$ cat src/rtl/text_pkg.sv
// Shared constants and types for the character-RAM raster reader.
// Latency: none (types, constants and an address helper only).
// Backpressure: n/a. Imported by text_ram_reader and rd_fifo2.
package text_pkg;

  localparam int ROWS   = 48;               // tabs per frame
  localparam int COLS   = 80;               // characters (str) per tab
  localparam int DATA_W = 8;                // character code width
  localparam int CELLS  = ROWS * COLS;

  localparam int ADDR_W = $clog2(CELLS);    // 12 bits at defaults
  localparam int TAB_W  = $clog2(ROWS);
  localparam int STR_W  = $clog2(COLS);

  localparam logic [DATA_W-1:0] CURSOR_CHAR = 8'h5F;

  typedef enum logic [1:0] {
    ST_IDLE  = 2'd0,
    ST_RUN   = 2'd1,
    ST_DRAIN = 2'd2
  } rd_state_t;

  // One buffered character with its screen position.
  typedef struct packed {
    logic [DATA_W-1:0] data;
    logic [TAB_W-1:0]  tab;
    logic [STR_W-1:0]  str;
  } cell_t;

  // Linear RAM address of a cell: tab*COLS + str, unsigned, ADDR_W wide.
  function automatic logic [ADDR_W-1:0] cell_addr(input logic [TAB_W-1:0] tab,
                                                  input logic [STR_W-1:0] str);
    return ADDR_W'(tab) * ADDR_W'(COLS) + ADDR_W'(str);
  endfunction

endpackage

$ cat src/rtl/text_ram_reader_rd_fifo2.sv
// rd_fifo2: 2-entry skid buffer for {data, tab, str} cells, head-of-queue output.
// Latency: a push is visible at the head the cycle after it is written (occ was 0).
// Backpressure: none internally; the producer throttles using occ, push on full is not expected.
// Ports: clk/rst_n; push + push_cell write; pop removes head; head/occ report contents.
module rd_fifo2
  import text_pkg::*;
(
  input  logic       clk,
  input  logic       rst_n,
  input  logic       push,
  input  cell_t      push_cell,
  input  logic       pop,
  output cell_t      head,
  output logic [1:0] occ
);

  cell_t      slot0_q, slot0_d;   // slot0 is always the head
  cell_t      slot1_q, slot1_d;
  logic [1:0] occ_q, occ_d;

  always_comb begin
    slot0_d = slot0_q;
    slot1_d = slot1_q;
    occ_d   = occ_q;
    case ({push, pop})
      2'b10: begin
        if (occ_q == 2'd0) slot0_d = push_cell;
        else               slot1_d = push_cell;
        occ_d = occ_q + 2'd1;
      end
      2'b01: begin
        slot0_d = slot1_q;
        occ_d   = occ_q - 2'd1;
      end
      2'b11: begin
        // Simultaneous push/pop keeps occupancy; new cell lands behind any survivor.
        if (occ_q == 2'd1) begin
          slot0_d = push_cell;
        end else begin
          slot0_d = slot1_q;
          slot1_d = push_cell;
        end
      end
      default: ;
    endcase
  end

  always_ff @(posedge clk or negedge rst_n) begin
    if (!rst_n) begin
      slot0_q <= '0;
      slot1_q <= '0;
      occ_q   <= 2'd0;
    end else begin
      slot0_q <= slot0_d;
      slot1_q <= slot1_d;
      occ_q   <= occ_d;
    end
  end

  assign head = slot0_q;
  assign occ  = occ_q;

endmodule

$ cat src/rtl/text_ram_reader.sv
// text_ram_reader: on start, reads all ROWS x COLS cells tab-major and streams code+position.
// Latency: start edge -> first out_valid 2 cycles; then 1 char/cycle with out_ready high.
// Backpressure: out_valid/out_ready; reads are throttled so buffer + in-flight never exceed 2.
// Ports: start/busy control; rd_en/rd_addr/rd_data synchronous RAM port (1-cycle read);
// out_* stream with sof/eol/eof markers; cur_tab/cur_str used only with TRR_CURSOR_EN defined.
module text_ram_reader
  import text_pkg::*;
(
  input  logic              clk,
  input  logic              rst_n,
  input  logic              start,
  output logic [ADDR_W-1:0] rd_addr,
  output logic              rd_en,
  input  logic [DATA_W-1:0] rd_data,
  output logic [DATA_W-1:0] out_data,
  output logic [TAB_W-1:0]  out_tab,
  output logic [STR_W-1:0]  out_str,
  output logic              out_valid,
  input  logic              out_ready,
  output logic              sof,
  output logic              eol,
  output logic              eof,
  output logic              busy,
  input  logic [TAB_W-1:0]  cur_tab,
  input  logic [STR_W-1:0]  cur_str
);

  rd_state_t         state_q, state_d;
  logic [TAB_W-1:0]  tab_q, tab_d;          // next cell to issue
  logic [STR_W-1:0]  str_q, str_d;
  logic              inflight_q, inflight_d;
  logic [TAB_W-1:0]  pend_tab_q, pend_tab_d; // position of the read in flight
  logic [STR_W-1:0]  pend_str_q, pend_str_d;

  cell_t             head;
  cell_t             cap_cell;
  logic [1:0]        occ;
  logic              pop;
  logic [2:0]        load;
  logic              room;
  logic [DATA_W-1:0] cap_data;

  assign pop  = out_valid && out_ready;
  // Count the head being accepted this cycle as already gone, so a full
  // stream sustains one read per cycle without ever overfilling the buffer.
  assign load = 3'(occ) + 3'(inflight_q) - 3'(pop);
  assign room = (load < 3'd2);

  always_comb begin
    state_d    = state_q;
    tab_d      = tab_q;
    str_d      = str_q;
    pend_tab_d = pend_tab_q;
    pend_str_d = pend_str_q;
    rd_en      = 1'b0;
    case (state_q)
      ST_IDLE: begin
        if (start) begin
          state_d = ST_RUN;
          tab_d   = '0;
          str_d   = '0;
        end
      end
      ST_RUN: begin
        if (room) begin
          rd_en      = 1'b1;
          pend_tab_d = tab_q;
          pend_str_d = str_q;
          if (str_q == STR_W'(COLS - 1)) begin
            str_d = '0;
            if (tab_q == TAB_W'(ROWS - 1)) begin
              tab_d   = '0;
              state_d = ST_DRAIN;
            end else begin
              tab_d = tab_q + TAB_W'(1);
            end
          end else begin
            str_d = str_q + STR_W'(1);
          end
        end
      end
      ST_DRAIN: begin
        // Leave as the last character is accepted so busy drops right after it.
        if (!inflight_q && (occ == 2'd0 || (occ == 2'd1 && pop))) state_d = ST_IDLE;
      end
      default: state_d = ST_IDLE;
    endcase
    inflight_d = rd_en;
  end

  always_ff @(posedge clk or negedge rst_n) begin
    if (!rst_n) begin
      state_q    <= ST_IDLE;
      tab_q      <= '0;
      str_q      <= '0;
      inflight_q <= 1'b0;
      pend_tab_q <= '0;
      pend_str_q <= '0;
    end else begin
      state_q    <= state_d;
      tab_q      <= tab_d;
      str_q      <= str_d;
      inflight_q <= inflight_d;
      pend_tab_q <= pend_tab_d;
      pend_str_q <= pend_str_d;
    end
  end

`ifdef TRR_CURSOR_EN
  // Cursor position is compared when the RAM data is captured.
  assign cap_data = (pend_tab_q == cur_tab && pend_str_q == cur_str) ? CURSOR_CHAR : rd_data;
`else
  logic unused_cursor;
  assign unused_cursor = ^{cur_tab, cur_str};
  assign cap_data      = rd_data;
`endif

  assign cap_cell = '{data: cap_data, tab: pend_tab_q, str: pend_str_q};

  rd_fifo2 u_buf (
    .clk       (clk),
    .rst_n     (rst_n),
    .push      (inflight_q),
    .push_cell (cap_cell),
    .pop       (pop),
    .head      (head),
    .occ       (occ)
  );

  assign rd_addr   = cell_addr(tab_q, str_q);
  assign out_valid = (occ != 2'd0);
  assign out_data  = head.data;
  assign out_tab   = head.tab;
  assign out_str   = head.str;
  assign sof       = out_valid && head.tab == '0 && head.str == '0;
  assign eol       = out_valid && head.str == STR_W'(COLS - 1);
  assign eof       = out_valid && head.tab == TAB_W'(ROWS - 1) && head.str == STR_W'(COLS - 1);
  assign busy      = (state_q != ST_IDLE);

endmodule

$ cat config.mk
export PLATFORM = ihp-sg13g2
export DESIGN_NAME = text_ram_reader
export DESIGN_NICKNAME = d
export VERILOG_FILES = /design/src/rtl/text_pkg.sv /design/src/rtl/text_ram_reader_rd_fifo2.sv /design/src/rtl/text_ram_reader.sv
export SDC_FILE = /design/constraint.sdc
export NUM_CORES = 1
export LEC_CHECK = 0
export CAP_MARGIN = 20
export CELL_PAD_IN_SITES_DETAIL_PLACEMENT = 0
export CELL_PAD_IN_SITES_GLOBAL_PLACEMENT = 2
export CORE_ASPECT_RATIO = 2
export CORE_UTILIZATION = 30
export DETAILED_ROUTE_END_ITERATION = 6
export DONT_BUFFER_PORTS = 1
export PLACE_DENSITY = 0.58
export SLEW_MARGIN = 10
export SYNTH_ARGS = -nofsm -noshare
export SYNTH_HDL_FRONTEND = slang
export SYNTH_SLANG_ARGS = --single-unit
$ cat constraint.sdc
create_clock -name clk -period 3.1 [get_ports clk]
set_input_delay 0.155 -clock clk [delete_from_list [all_inputs] [get_ports clk]]
set_output_delay 0.155 -clock clk [all_outputs]
set_load 0.01 [all_outputs]
==> results of run 1 <==
-- area by class of cell --
class	count	area, um2
inverters	16	88.9
multi-input cells	228	2840
fillers	1403	14200
flip-flops and latches	73	3580
repair buffers	28	294
clock buffers	17	749
clock inverters	7	38.1
-- stage by stage --
step	setup slack, ns	area, um2	cells
finish	1.19	7580	369
CTS	1.13	7570	367
detailed placement	1.45	6620	333
global placement	1.45	6620	333
global route	0.986	7580	369
floorplan	1.86	6660	338
-- synthesized netlist by cell type --
| library cell | count |
|---|---|
| a22oi_1 | 3 |
| buf_2 | 2 |
| xor2_1 | 7 |
| nand4_1 | 4 |
| nor2_1 | 17 |
| nor3_1 | 11 |
| nand2_1 | 18 |
| nand2_2 | 2 |
| nand3_1 | 6 |
| mux2_1 | 68 |
| dfrbpq_1 | 73 |
| o21ai_1 | 23 |
| and4_1 | 3 |
| or4_1 | 1 |
| nor2b_1 | 5 |
| inv_1 | 15 |
| and2_1 | 9 |
| nand3b_1 | 1 |
| and3_1 | 2 |
| or3_2 | 1 |
| buf_1 | 19 |
| a21oi_1 | 16 |
| a21o_1 | 6 |
| nor4_2 | 1 |
| or2_1 | 3 |
| nand2b_1 | 2 |
| a221oi_1 | 2 |
| nor4_1 | 4 |
| inv_2 | 1 |
| xnor2_1 | 13 |
-- worst register-to-register path, stage delays in order (launching register included) --
cell and delay [ns]:
dfrbpq_1 0.28, nand4_1 0.29, nor4_2 0.20, nand4_1 0.36
nand2_2 0.16, a21oi_1 0.09, a21o_1 0.11
-- worst max-delay path by stage --
stage / depth (start not counted) / start / end
3_5_place_dp: 8 / tab_q[1]$_DFFE_PN0P_ / rd_addr[11]
5_1_grt: 8 / tab_q[1]$_DFFE_PN0P_ / rd_addr[11]
2_1_floorplan: 5 / str_q[2]$_DFFE_PN0P_ / tab_q[5]$_DFFE_PN0P_
6_report: 8 / tab_q[1]$_DFFE_PN0P_ / rd_addr[11]
4_1_cts: 8 / tab_q[1]$_DFFE_PN0P_ / rd_addr[11]
3_3_place_gp: 6 / str_q[0]$_DFFE_PN0P_ / tab_q[4]$_DFFE_PN0P_
-- cell usage in the layout (no fill, tap or decap) --
cell / synthesis / layout
nor4_2: 1 / 1
nor2b_1: 5 / 5
a21oi_1: 16 / 16
nand2b_1: 2 / 2
inv_2: 1 / 1
o21ai_1: 23 / 23
nand2_2: 2 / 2
buf_1: 19 / 18
nand2_1: 18 / 18
and2_1: 9 / 9
and3_1: 2 / 2
a21o_1: 6 / 6
or2_1: 3 / 3
xor2_1: 7 / 7
mux2_1: 68 / 68
a221oi_1: 2 / 2
buf_16: 0 / 16
nand3b_1: 1 / 1
nor4_1: 4 / 4
or4_1: 1 / 1
xnor2_1: 13 / 13
and4_1: 3 / 3
a22oi_1: 3 / 3
or3_2: 1 / 1
nand3_1: 6 / 6
nor2_1: 17 / 17
buf_8: 0 / 1
inv_1: 15 / 22
dfrbpq_1: 73 / 73
dlygate4sd3_1: 0 / 10
nand4_1: 4 / 4
nor3_1: 11 / 11
-- state kept, by name, indices dropped and copies added (netlist names) --
| register | flops |
|---|---|
| u_buf.occ | 2 |
| pend_str_q | 7 |
| inflight_q | 1 |
| pend_tab_q | 6 |
| tab_q | 6 |
| state_q | 2 |
| u_buf.head | 21 |
| u_buf.slot1_q | 21 |
| str_q | 7 |
-- metal layers --
layer	share of wire [%]	GRT usage (%)	vias up
Metal4	0.52	0.0524	0
Metal2	57	12.9	1128
Metal1	-	-	1302
Metal3	43	7.32	13
Metal5	0	0	-
-- what timing repair did --
item | 4_1_cts | 5_1_grt
setup buffers | 0 | 0
hold endpoints to repair | 23 | 0
hold buffers | 10 | 0
-- power groups by stage --
| stage | combinational, W | clock (W) | sequential (W) |
|---|---|---|---|
| after floorplan | 0.000942 | 0 | 0.00201 |
| after global placement | 0.00107 | 0 | 0.00214 |
| after detailed placement | 0.00108 | 0 | 0.00215 |
| after CTS | 0.00110 | 0.00112 | 0.00214 |
| after global routing | 0.00119 | 0.00116 | 0.00218 |
| final | 0.00107 | 0.00110 | 0.00213 |
-- cells by family (layout without fill, tap and decap cells) --
| family | count (synthesis) | in the layout | share of synthesized area, % |
|---|---|---|---|
| AO/OA/AOI/OAI | 50 | 50 | 7.38 |
| XOR/XNOR | 20 | 20 | 4.36 |
| buffers and inverters | 37 | 68 | 3.68 |
| flip-flops | 73 | 73 | 53.7 |
| multiplexers | 68 | 68 | 18.5 |
| AND/OR/NAND/NOR | 90 | 90 | 12.3 |
==> run_results.csv, run 1 <==
group,metric,value,unit
outcome,status,"complete, but fails checks",
outcome,violations,"negative hold slack, max-fanout violations",
synthesis,synth_top_area_share,53.7,%
clock_tree,clk_latency,0.29,ns
min_path,hp-class,"primary input to asynchronous set/reset pin",
synthesis,synthTopCellsByArea,"dfrbpq_1 (54%), mux2_1 (19%), o21ai_1 (3.1%), xnor2_1 (2.8%), a21oi_1 (2.2%)",
setup_path,worstPathArrival,1.76,ns
synthesis,netlist_instances,338,
sta,period_minus_slack,1.91,ns
setup_path,crit_required,2.94,ns
detailed_routing,drt_pass1_iterations,4,
sta,rsz0062_at_grt,"no",
clock_tree,cts.path.max_buffers,2,
finish,nNetsFinal,389,
setup_path,crit_path_max_incr_delay,0.28,ns
detailed_routing,metal3_length,5080,um
floorplan,die_h,246,um
sta,setup_viol,0,
clock_tree,htree_levels,4,
setup_path,reg2reg_slack,1.49,ns
detailed_routing,drt-metal2-wl,6770,um
synthesis,yosysSeqAreaShare,53.7,%
setup_path,cp-end-kind,"output port",
synthesis,synth_area_leader_cell,"dfrbpq_1",
sta,finalMaxSlewViolations,0,
placement,gp_congestion,0.472,
floorplan,num_io_pins,64,
setup_path,crit_family,"buffers and inverters",
power,ir_worst_vdd,6.42,mV
sta,finalSetupTns,0,ns
power,p_int,0.00321,W
run,maxCapViolCount,0,
floorplan,die_w,140,um
detailed_routing,drt-wirelength-per-cell,32.3,um
power,p_clk_share,25.6,%
detailed_routing,ant_nets,0,
setup_path,cp_max_fo,8,
detailed_routing,dr_wl_metal4,62,um
sta,fin_crit_sh,61.6,%
power,p_leak,931,nW
global_routing,grt_usage,4.92,%
power,power.switching,0.00109,W
setup_path,slowest_stage,"dfrbpq_1",
finish,syn2layout_area_growth,13.9,%
sta,maxSlewHeadroom,79.6,%
synthesis,synth.cell_area,6660,um2
clock_tree,cts_tree,"done",
sta,worstMarginPinSlew,0.511,ns
sta,drv_fanout,1,
floorplan,core_area,21800,um2
clock_tree,root_buffer,"buf_8",
clock_tree,cts-resized-gates,0,
detailed_routing,routed_wl,11900,um
setup_path,crit-reg2reg-launch,"str_q[0]$_DFFE_PN0P_",
placement,hpwlAfterDp,8640,um
clock_tree,clk_pin_slew,0.03,ns
detailed_routing,drc_errors,0,
setup_path,rr_endpoint,"tab_q[4]$_DFFE_PN0P_",
clock_tree,cts_made_buffers,17,
setup_path,start_kind,"flip-flop",
power,p_sw_share,25.3,%
synthesis,syn_area_per_cell,19.7,um2
global_routing,grt_antenna_before_repair,0,
synthesis,syn_nets,363,
sta,hold_viol,57,
setup_path,worst-path-buf-inv,2,
power,p_comb_share,24.9,%
detailed_routing,vias,2443,
detailed_routing,viasPerCell,6.62,
synthesis,synth_warnings,1,
power,seqPwrFrac,49.5,%
synthesis,ys_seq_elements,73,
power,powerDensity,567,nW/um2
setup_path,path_cells,"buf_1 -> buf_1 -> a21oi_1 -> or2_1 -> a21oi_1 -> xnor2_1 -> nand4_1 -> xor2_1",
finish,drive_above_1_share,5.96,%
setup_path,path_class,"flip-flop to output port",
finish,utilization,34.9,%
synthesis,synth_cell_types,30,
finish,diodes,0,
placement,numPortBuffers,0,
setup_path,reg2reg_depth,6,
floorplan,num_tap_cells,0,
floorplan,num_rows,55,
sta,holdWs,-0.0267,ns
global_routing,grt_max_degree,60,
global_routing,first_global_vias,2635,
detailed_routing,drt-initial-drc-count,101,
clock_tree,clock-sinks,73,
sta,finalClockSkew,0.00487,ns
global_routing,grt_pass1_wl,18500,um
floorplan,die-area,34500,um2
sta,max_freq,0.523,GHz
power,power,0.00430,W
global_routing,grt-ovfl-total,0,
floorplan,initial_core_util,30.6,%
Power figures use the tool's default switching activity.
==> inputs of run 2 (changes only) <==
Settings changed: PLACE_DENSITY 0.58 to 0.6.
Clock period 3.1 ns to 1.7 ns, I/O delays scaled along.
==> run 2 against run 1 <==
- the flow finishes with violations (max-fanout violations)
- clock-buffer cell count is the same
- via count rose by 3.5%
- design area is 2.6% higher
- power is 84% higher
- clock power is 83% higher
- hold slack gained 0.045 ns
- setup slack got worse by 1.1 ns
- non-clock buffer count up 16
- first-iteration DRC count shrank 25%
- sequential power grew 79%
- register-to-register slack worse by 1.2 ns
- critical path depth did not move
- critical path type unchanged
- largest power group unchanged
==> run_results.csv, run 2 (synthesis gave the netlist of run 1 again) <==
group,metric,value,unit
sta,hold_viol,0,
sta,maxSlewHeadroom,78.5,%
finish,multiInputGateArea,2840,um2
sta,fin_crit_sh,91.9,%
finish,regArea,3580,um2
clock_tree,htree_levels,4,
floorplan,core_area,21800,um2
clock_tree,clk_latency,0.30,ns
floorplan,die-area,34500,um2
setup_path,path_cells,"buf_1 -> and2_2 -> nor3_1 -> a221oi_1 -> buf_2 -> nand3b_1 -> nand2b_1 -> xnor2_1",
setup_path,path_class,"flip-flop to output port",
global_routing,grt-ovfl-total,0,
setup_path,slowest_stage,"dfrbpq_1",
power,powerDensity,1020,nW/um2
detailed_routing,drc_errors,0,
sta,drv_fanout,3,
global_routing,grt_pass1_wl,18400,um
setup_path,cp_max_fo,6,
detailed_routing,vias,2528,
detailed_routing,metal3_length,5180,um
sta,period_minus_slack,1.56,ns
global_routing,grt_usage,4.86,%
finish,final_cell_mix,"dfrbpq_1 (71), mux2_1 (68), o21ai_1 (23)",
finish,fillers,1367,
global_routing,grt_max_degree,74,
detailed_routing,drt-wirelength-per-cell,31.0,um
sta,rsz0062_at_grt,"no",
clock_tree,clock-sinks,73,
placement,gp_congestion,0.476,
sta,worstMarginPinSlew,0.538,ns
outcome,status,"complete, but fails checks",
sta,setup_viol,0,
global_routing,first_global_vias,2622,
finish,syn2layout_area_growth,16.9,%
floorplan,num_rows,55,
detailed_routing,routed_wl,11900,um
floorplan,num_io_pins,64,
detailed_routing,viasPerCell,6.57,
floorplan,die_w,140,um
sta,max_freq,0.640,GHz
setup_path,worstPathArrival,1.48,ns
detailed_routing,dr_wl_metal4,100,um
finish,layout.cells.non_filler,385,
power,ir_worst_vdd,5.75,mV
clock_tree,cts.path.max_buffers,2,
sta,finalSetupTns,0,ns
finish,diodes,0,
floorplan,num_tap_cells,0,
clock_tree,cts_made_buffers,17,
clock_tree,root_buffer,"buf_8",
placement,numPortBuffers,0,
sta,finalMaxSlewViolations,0,
run,maxCapViolCount,0,
outcome,violations,"max-fanout violations",
setup_path,cp-end-kind,"output port",
min_path,hp-class,"primary input to flip-flop",
sta,finalClockSkew,0.0160,ns
clock_tree,cts_tree,"done",
global_routing,grt_antenna_before_repair,0,
clock_tree,clk_pin_slew,0.03,ns
floorplan,die_h,246,um
placement,hpwlAfterDp,8580,um
finish,nNetsFinal,405,
floorplan,initial_core_util,30.6,%
detailed_routing,drt-initial-drc-count,76,
finish,drive_above_1_share,9.09,%
setup_path,start_kind,"flip-flop",
detailed_routing,ant_nets,0,
detailed_routing,drt-metal2-wl,6640,um
detailed_routing,drt_pass1_iterations,4,
setup_path,crit_family,"simple AND/OR/NAND/NOR gates",
finish,final_common_cell,"dfrbpq_1",
setup_path,crit_path_max_incr_delay,0.22,ns
power,p_leak,926,nW
setup_path,crit_required,1.62,ns
setup_path,worst-path-buf-inv,2,
placement,dpl.cell_count,345,
## run 2: cell types whose count changed in the layout (fill, tap and decap cells not counted), sizes merged
cell and change:
buf +14, dlygate4sd3 +2
## run 2: final cells by class
class / count / share of cell area [%]
multi-input combinational: 228 / 36.5
clock inverter: 7 / 0.490
inverter: 16 / 1.14
clock buffer: 17 / 9.63
timing repair buffer: 44 / 6.27
sequential: 73 / 46.0
## run 2: through the flow
stage | worst slack (ns) | power [W] | utilization (%) | instance area, um2 | hold slack (ns)
2_1_floorplan | 0.463 | 0.00539 | - | 6660 | 0.182
5_1_grt | 0.0259 | 0.00838 | 35.8 | 7780 | 0.00261
6_report | 0.137 | 0.00793 | 35.8 | 7780 | 0.0183
3_3_place_gp | 0.305 | 0.00590 | 30.9 | 6720 | 0.217
3_5_place_dp | 0.323 | 0.00592 | 30.9 | 6720 | 0.218
4_1_cts | 0.00222 | 0.00797 | 35.2 | 7660 | -0.0968
## run 2: routing by layer
metal / global-route usage (%) / vias up / part of all wire, %
Metal2: 12.7 / 1185 / 56
Metal4: 0 / 0 / 0.84
Metal1: - / 1331 / -
Metal5: 0 / - / 0
Metal3: 7.32 / 12 / 43
## run 2: worst paths after layout
check / to / cells past startpoint / startpoint / slack, ns
max: rd_addr[10] / 8 / tab_q[0]$_DFFE_PN0P_ / 0.14
min: u_buf.head[18]$_DFFE_PN0P_ / 2 / rd_data[5] / 0.02
max reg2reg: tab_q[1]$_DFFE_PN0P_ / 7 / str_q[3]$_DFFE_PN0P_ / 0.31
min reg2reg: pend_str_q[6]$_DFFE_PN0P_ / 2 / pend_str_q[6]$_DFFE_PN0P_ / 0.30
max in group asynchronous: u_buf.head[7]$_DFFE_PN0P_ / 2 / rst_n / 0.76
min in group asynchronous: u_buf.head[13]$_DFFE_PN0P_ / 1 / rst_n / 0.76
## run 2: power by group
part | total, W | internal, W | switching [W]
sequential | 0.00382 | 0.00337 | 0.000449
combinational | 0.00210 | 0.00114 | 0.000965
clock | 0.00201 | 0.00142 | 0.000589
total | 0.00793 | 0.00593 | 0.00200
## run 2: timing repair
action,in CTS,in global routing
hold endpoints to repair,88,61
hold buffers,9,4
setup endpoints to repair,0,4
gates resized for setup,0,5
setup buffers,0,3
==> inputs of run 3 (changes only) <==
Settings changed: ABC_AREA set to 1, PLACE_DENSITY 0.6 to 0.64.
==> run 3 against run 2 <==
- the run still ends with max-fanout violations unresolved
- design area grew 1.3%
- first-iteration DRC count grew 64%
- via count rose by 16%
- synthesized cell count rose by 35%
- routed wire length rose by 7.0%
- hold slack better by 0.043 ns
- synthesized area is 1.8% higher
- core utilization grew 0.12 points
- cell count increased by 31%
- clock skew down 0.0084 ns
- critical endpoint is now rd_addr[11]
- highest routed layer unchanged
==> run_results.csv, run 3 <==
group,metric,value,unit
detailed_routing,viasPerCell,5.80,
synthesis,synth.cell_area,6780,um2
synthesis,syn_nets,482,
detailed_routing,metal3_length,5050,um
sta,hold_viol,0,
clock_tree,clk_latency,0.30,ns
clock_tree,cts_made_buffers,17,
detailed_routing,routed_wl,12800,um
clock_tree,cts.path.max_buffers,2,
global_routing,grt_max_degree,74,
floorplan,die_h,248,um
floorplan,num_tap_cells,0,
detailed_routing,drt-metal2-wl,7690,um
synthesis,yosysSeqAreaShare,52.8,%
run,maxCapViolCount,0,
finish,final_common_cell,"nand2_1",
power,ir_worst_vdd,5.34,mV
global_routing,grt_usage,5.26,%
setup_path,crit_cells,8,
synthesis,synth_top_area_share,52.8,%
global_routing,grt_pass1_wl,20300,um
setup_path,crit_path_max_incr_delay,0.25,ns
floorplan,core_area,22000,um2
setup_path,path_class,"flip-flop to output port",
placement,numPortBuffers,0,
finish,syn2layout_area_growth,16.3,%
clock_tree,root_buffer,"buf_8",
detailed_routing,ant_nets,0,
power,powerDensity,952,nW/um2
floorplan,initial_core_util,30.9,%
sta,max_freq,0.655,GHz
synthesis,synth_area_leader_cell,"dfrbpq_1",
detailed_routing,vias,2922,
clock_tree,cts_tree,"done",
floorplan,die_w,141,um
clock_tree,htree_levels,4,
outcome,violations,"max-fanout violations",
sta,maxSlewHeadroom,78.1,%
placement,dpl.cell_count,468,
global_routing,grt-ovfl-total,0,
floorplan,die-area,35000,um2
setup_path,cp-end-kind,"output port",
sta,fin_crit_sh,89.8,%
finish,nNetsFinal,524,
global_routing,grt_antenna_before_repair,0,
detailed_routing,drt_pass1_iterations,4,
synthesis,synth_warnings,1,
sta,finalClockSkew,0.00759,ns
detailed_routing,drc_errors,0,
detailed_routing,drt-initial-drc-count,125,
floorplan,num_io_pins,64,
sta,finalSetupTns,0,ns
sta,worstMarginPinSlew,0.550,ns
finish,layout.cells.non_filler,504,
setup_path,cp_max_fo,5,
synthesis,synth.most_common_cell,"nand2_1",
setup_path,crit_required,1.62,ns
finish,fillers,1447,
clock_tree,clk_pin_slew,0.03,ns
synthesis,ys_seq_elements,73,
floorplan,num_rows,55,
sta,finalMaxSlewViolations,0,
min_path,hold_depth,3,
placement,place_ws,0.199,ns
setup_path,reg2reg_depth,6,
sta,setup_viol,0,
setup_path,rr_endpoint,"u_buf.head[0]$_DFFE_PN0P_",
power,p_leak,918,nW
sta,rsz0062_at_grt,"no",
setup_path,path_cells,"nand2_2 -> o21ai_1 -> xor2_1 -> nand2_1 -> nor2_2 -> nand2_1 -> nand2_1 -> nand2_1",
sta,setup_slack,0.174,ns
setup_path,reg2reg_slack,0.24,ns
synthesis,synthTopCellsByCount,"nand2_1 (80), dfrbpq_1 (73), o21ai_1 (66)",
sta,period_minus_slack,1.53,ns
setup_path,start_kind,"flip-flop",
placement,dpl_cell_area,6870,um2
placement,hpwlAfterDp,9560,um
global_routing,first_global_vias,3038,
detailed_routing,dr_wl_metal4,17,um
setup_path,slowest_stage,"dfrbpq_1",
min_path,min_from,"out_ready",
setup_path,worstPathArrival,1.44,ns
setup_path,crit-reg2reg-launch,"u_buf.occ[0]$_DFFE_PN0P_",
finish,diodes,0,
setup_path,worst-path-buf-inv,0,
finish,drive_above_1_share,8.53,%
finish,stdcell_area,7880,um2
finish,final_cell_mix,"nand2_1 (80), dfrbpq_1 (72), inv_1 (67)",
min_path,hp-class,"primary input to flip-flop",
synthesis,netlist_instances,457,
synthesis,syn_area_per_cell,14.8,um2
min_path,whs_endpoint,"u_buf.occ[1]$_DFFE_PN0P_",
placement,gp_congestion,0.474,
detailed_routing,drt-wirelength-per-cell,25.3,um
detailed_routing,top_layer,"Metal4",
sta,drv_fanout,3,
outcome,status,"complete, but fails checks",
synthesis,synthTopCellsByArea,"dfrbpq_1 (53%), o21ai_1 (8.8%), nand2_1 (8.6%), inv_1 (4.8%), nor2_1 (4.0%)",
setup_path,crit_path_frequent_cell,"nand2_1",
clock_tree,clock-sinks,73,
setup_path,crit_family,"simple AND/OR/NAND/NOR gates",
synthesis,synthFlopType,"dfrbpq_1",
synthesis,synth_cell_types,29,
-- run 3: cell type report --
cell class                      count  area, um2  share of cell area, %
Sequential cell                    73       3580                   45.4
Multi-Input combinational cell    297       2620                   33.3
Clock buffer                       17        749                   9.51
Timing Repair Buffer               46        533                   6.77
Inverter                           64        359                   4.56
Clock inverter                      7       38.1                  0.483
-- run 3: worst register-to-register path: stages (launching register included) --
cell and delay [ns]:
dfrbpq_1 0.21, nor2_1 0.11, inv_1 0.11, o21ai_1 0.46
buf_4 0.27, buf_1 0.11, o21ai_1 0.07
-- run 3: stage by stage --
| step | util (%) | hold slack, ns | power (W) |
|---|---|---|---|
| after floorplan | - | 0.182 | 0.00485 |
| after detailed placement | 31.3 | 0.191 | 0.00551 |
| after global routing | 35.9 | 0.0511 | 0.00799 |
| after global placement | 31.3 | 0.192 | 0.00549 |
| final | 35.9 | 0.0613 | 0.00750 |
| after CTS | 35.6 | -0.0989 | 0.00758 |
-- run 3: worst max path at each step --
stage	start	end	slack, ns
after floorplan	tab_q[2]$_DFFE_PN0P_	rd_addr[11]	0.63
after global placement	u_buf.occ[0]$_DFFE_PN0P_	u_buf.head[9]$_DFFE_PN0P_	0.23
after detailed placement	u_buf.occ[0]$_DFFE_PN0P_	u_buf.head[0]$_DFFE_PN0P_	0.20
after CTS	u_buf.occ[0]$_DFFE_PN0P_	eof	0.11
after global routing	tab_q[0]$_DFFE_PN0P_	rd_addr[11]	0.007
final	tab_q[0]$_DFFE_PN0P_	rd_addr[11]	0.17
-- run 3: logic make-up after synthesis --
logic type | after synthesis | share of synthesized area [%]
AOI/OAI and AO/OA | 97 | 13.2
xor gates and xnor gates | 17 | 3.64
buffers and inverters | 87 | 8.54
DFF | 73 | 52.8
and+or+nand+nor | 183 | 21.9
-- run 3: power breakdown --
part | switching [W] | internal (W) | total (W)
sequential | 0.000304 | 0.00318 | 0.00349
clock | 0.000596 | 0.00142 | 0.00202
combinational | 0.00126 | 0.000745 | 0.00200
-- run 3: layer usage --
layer	GRT usage [%]	up-vias
Metal5	0	-
Metal4	0	0
Metal3	7.64	8
Metal2	14.1	1298
Metal1	-	1616
-- run 3: repair_timing --
item                                    4_1_cts  5_1_grt
gates resized for setup                       0        2
hold endpoints to repair                     77       59
endpoints found under the setup margin        0        1
hold buffers                                 10        2
setup buffers                                 0        0
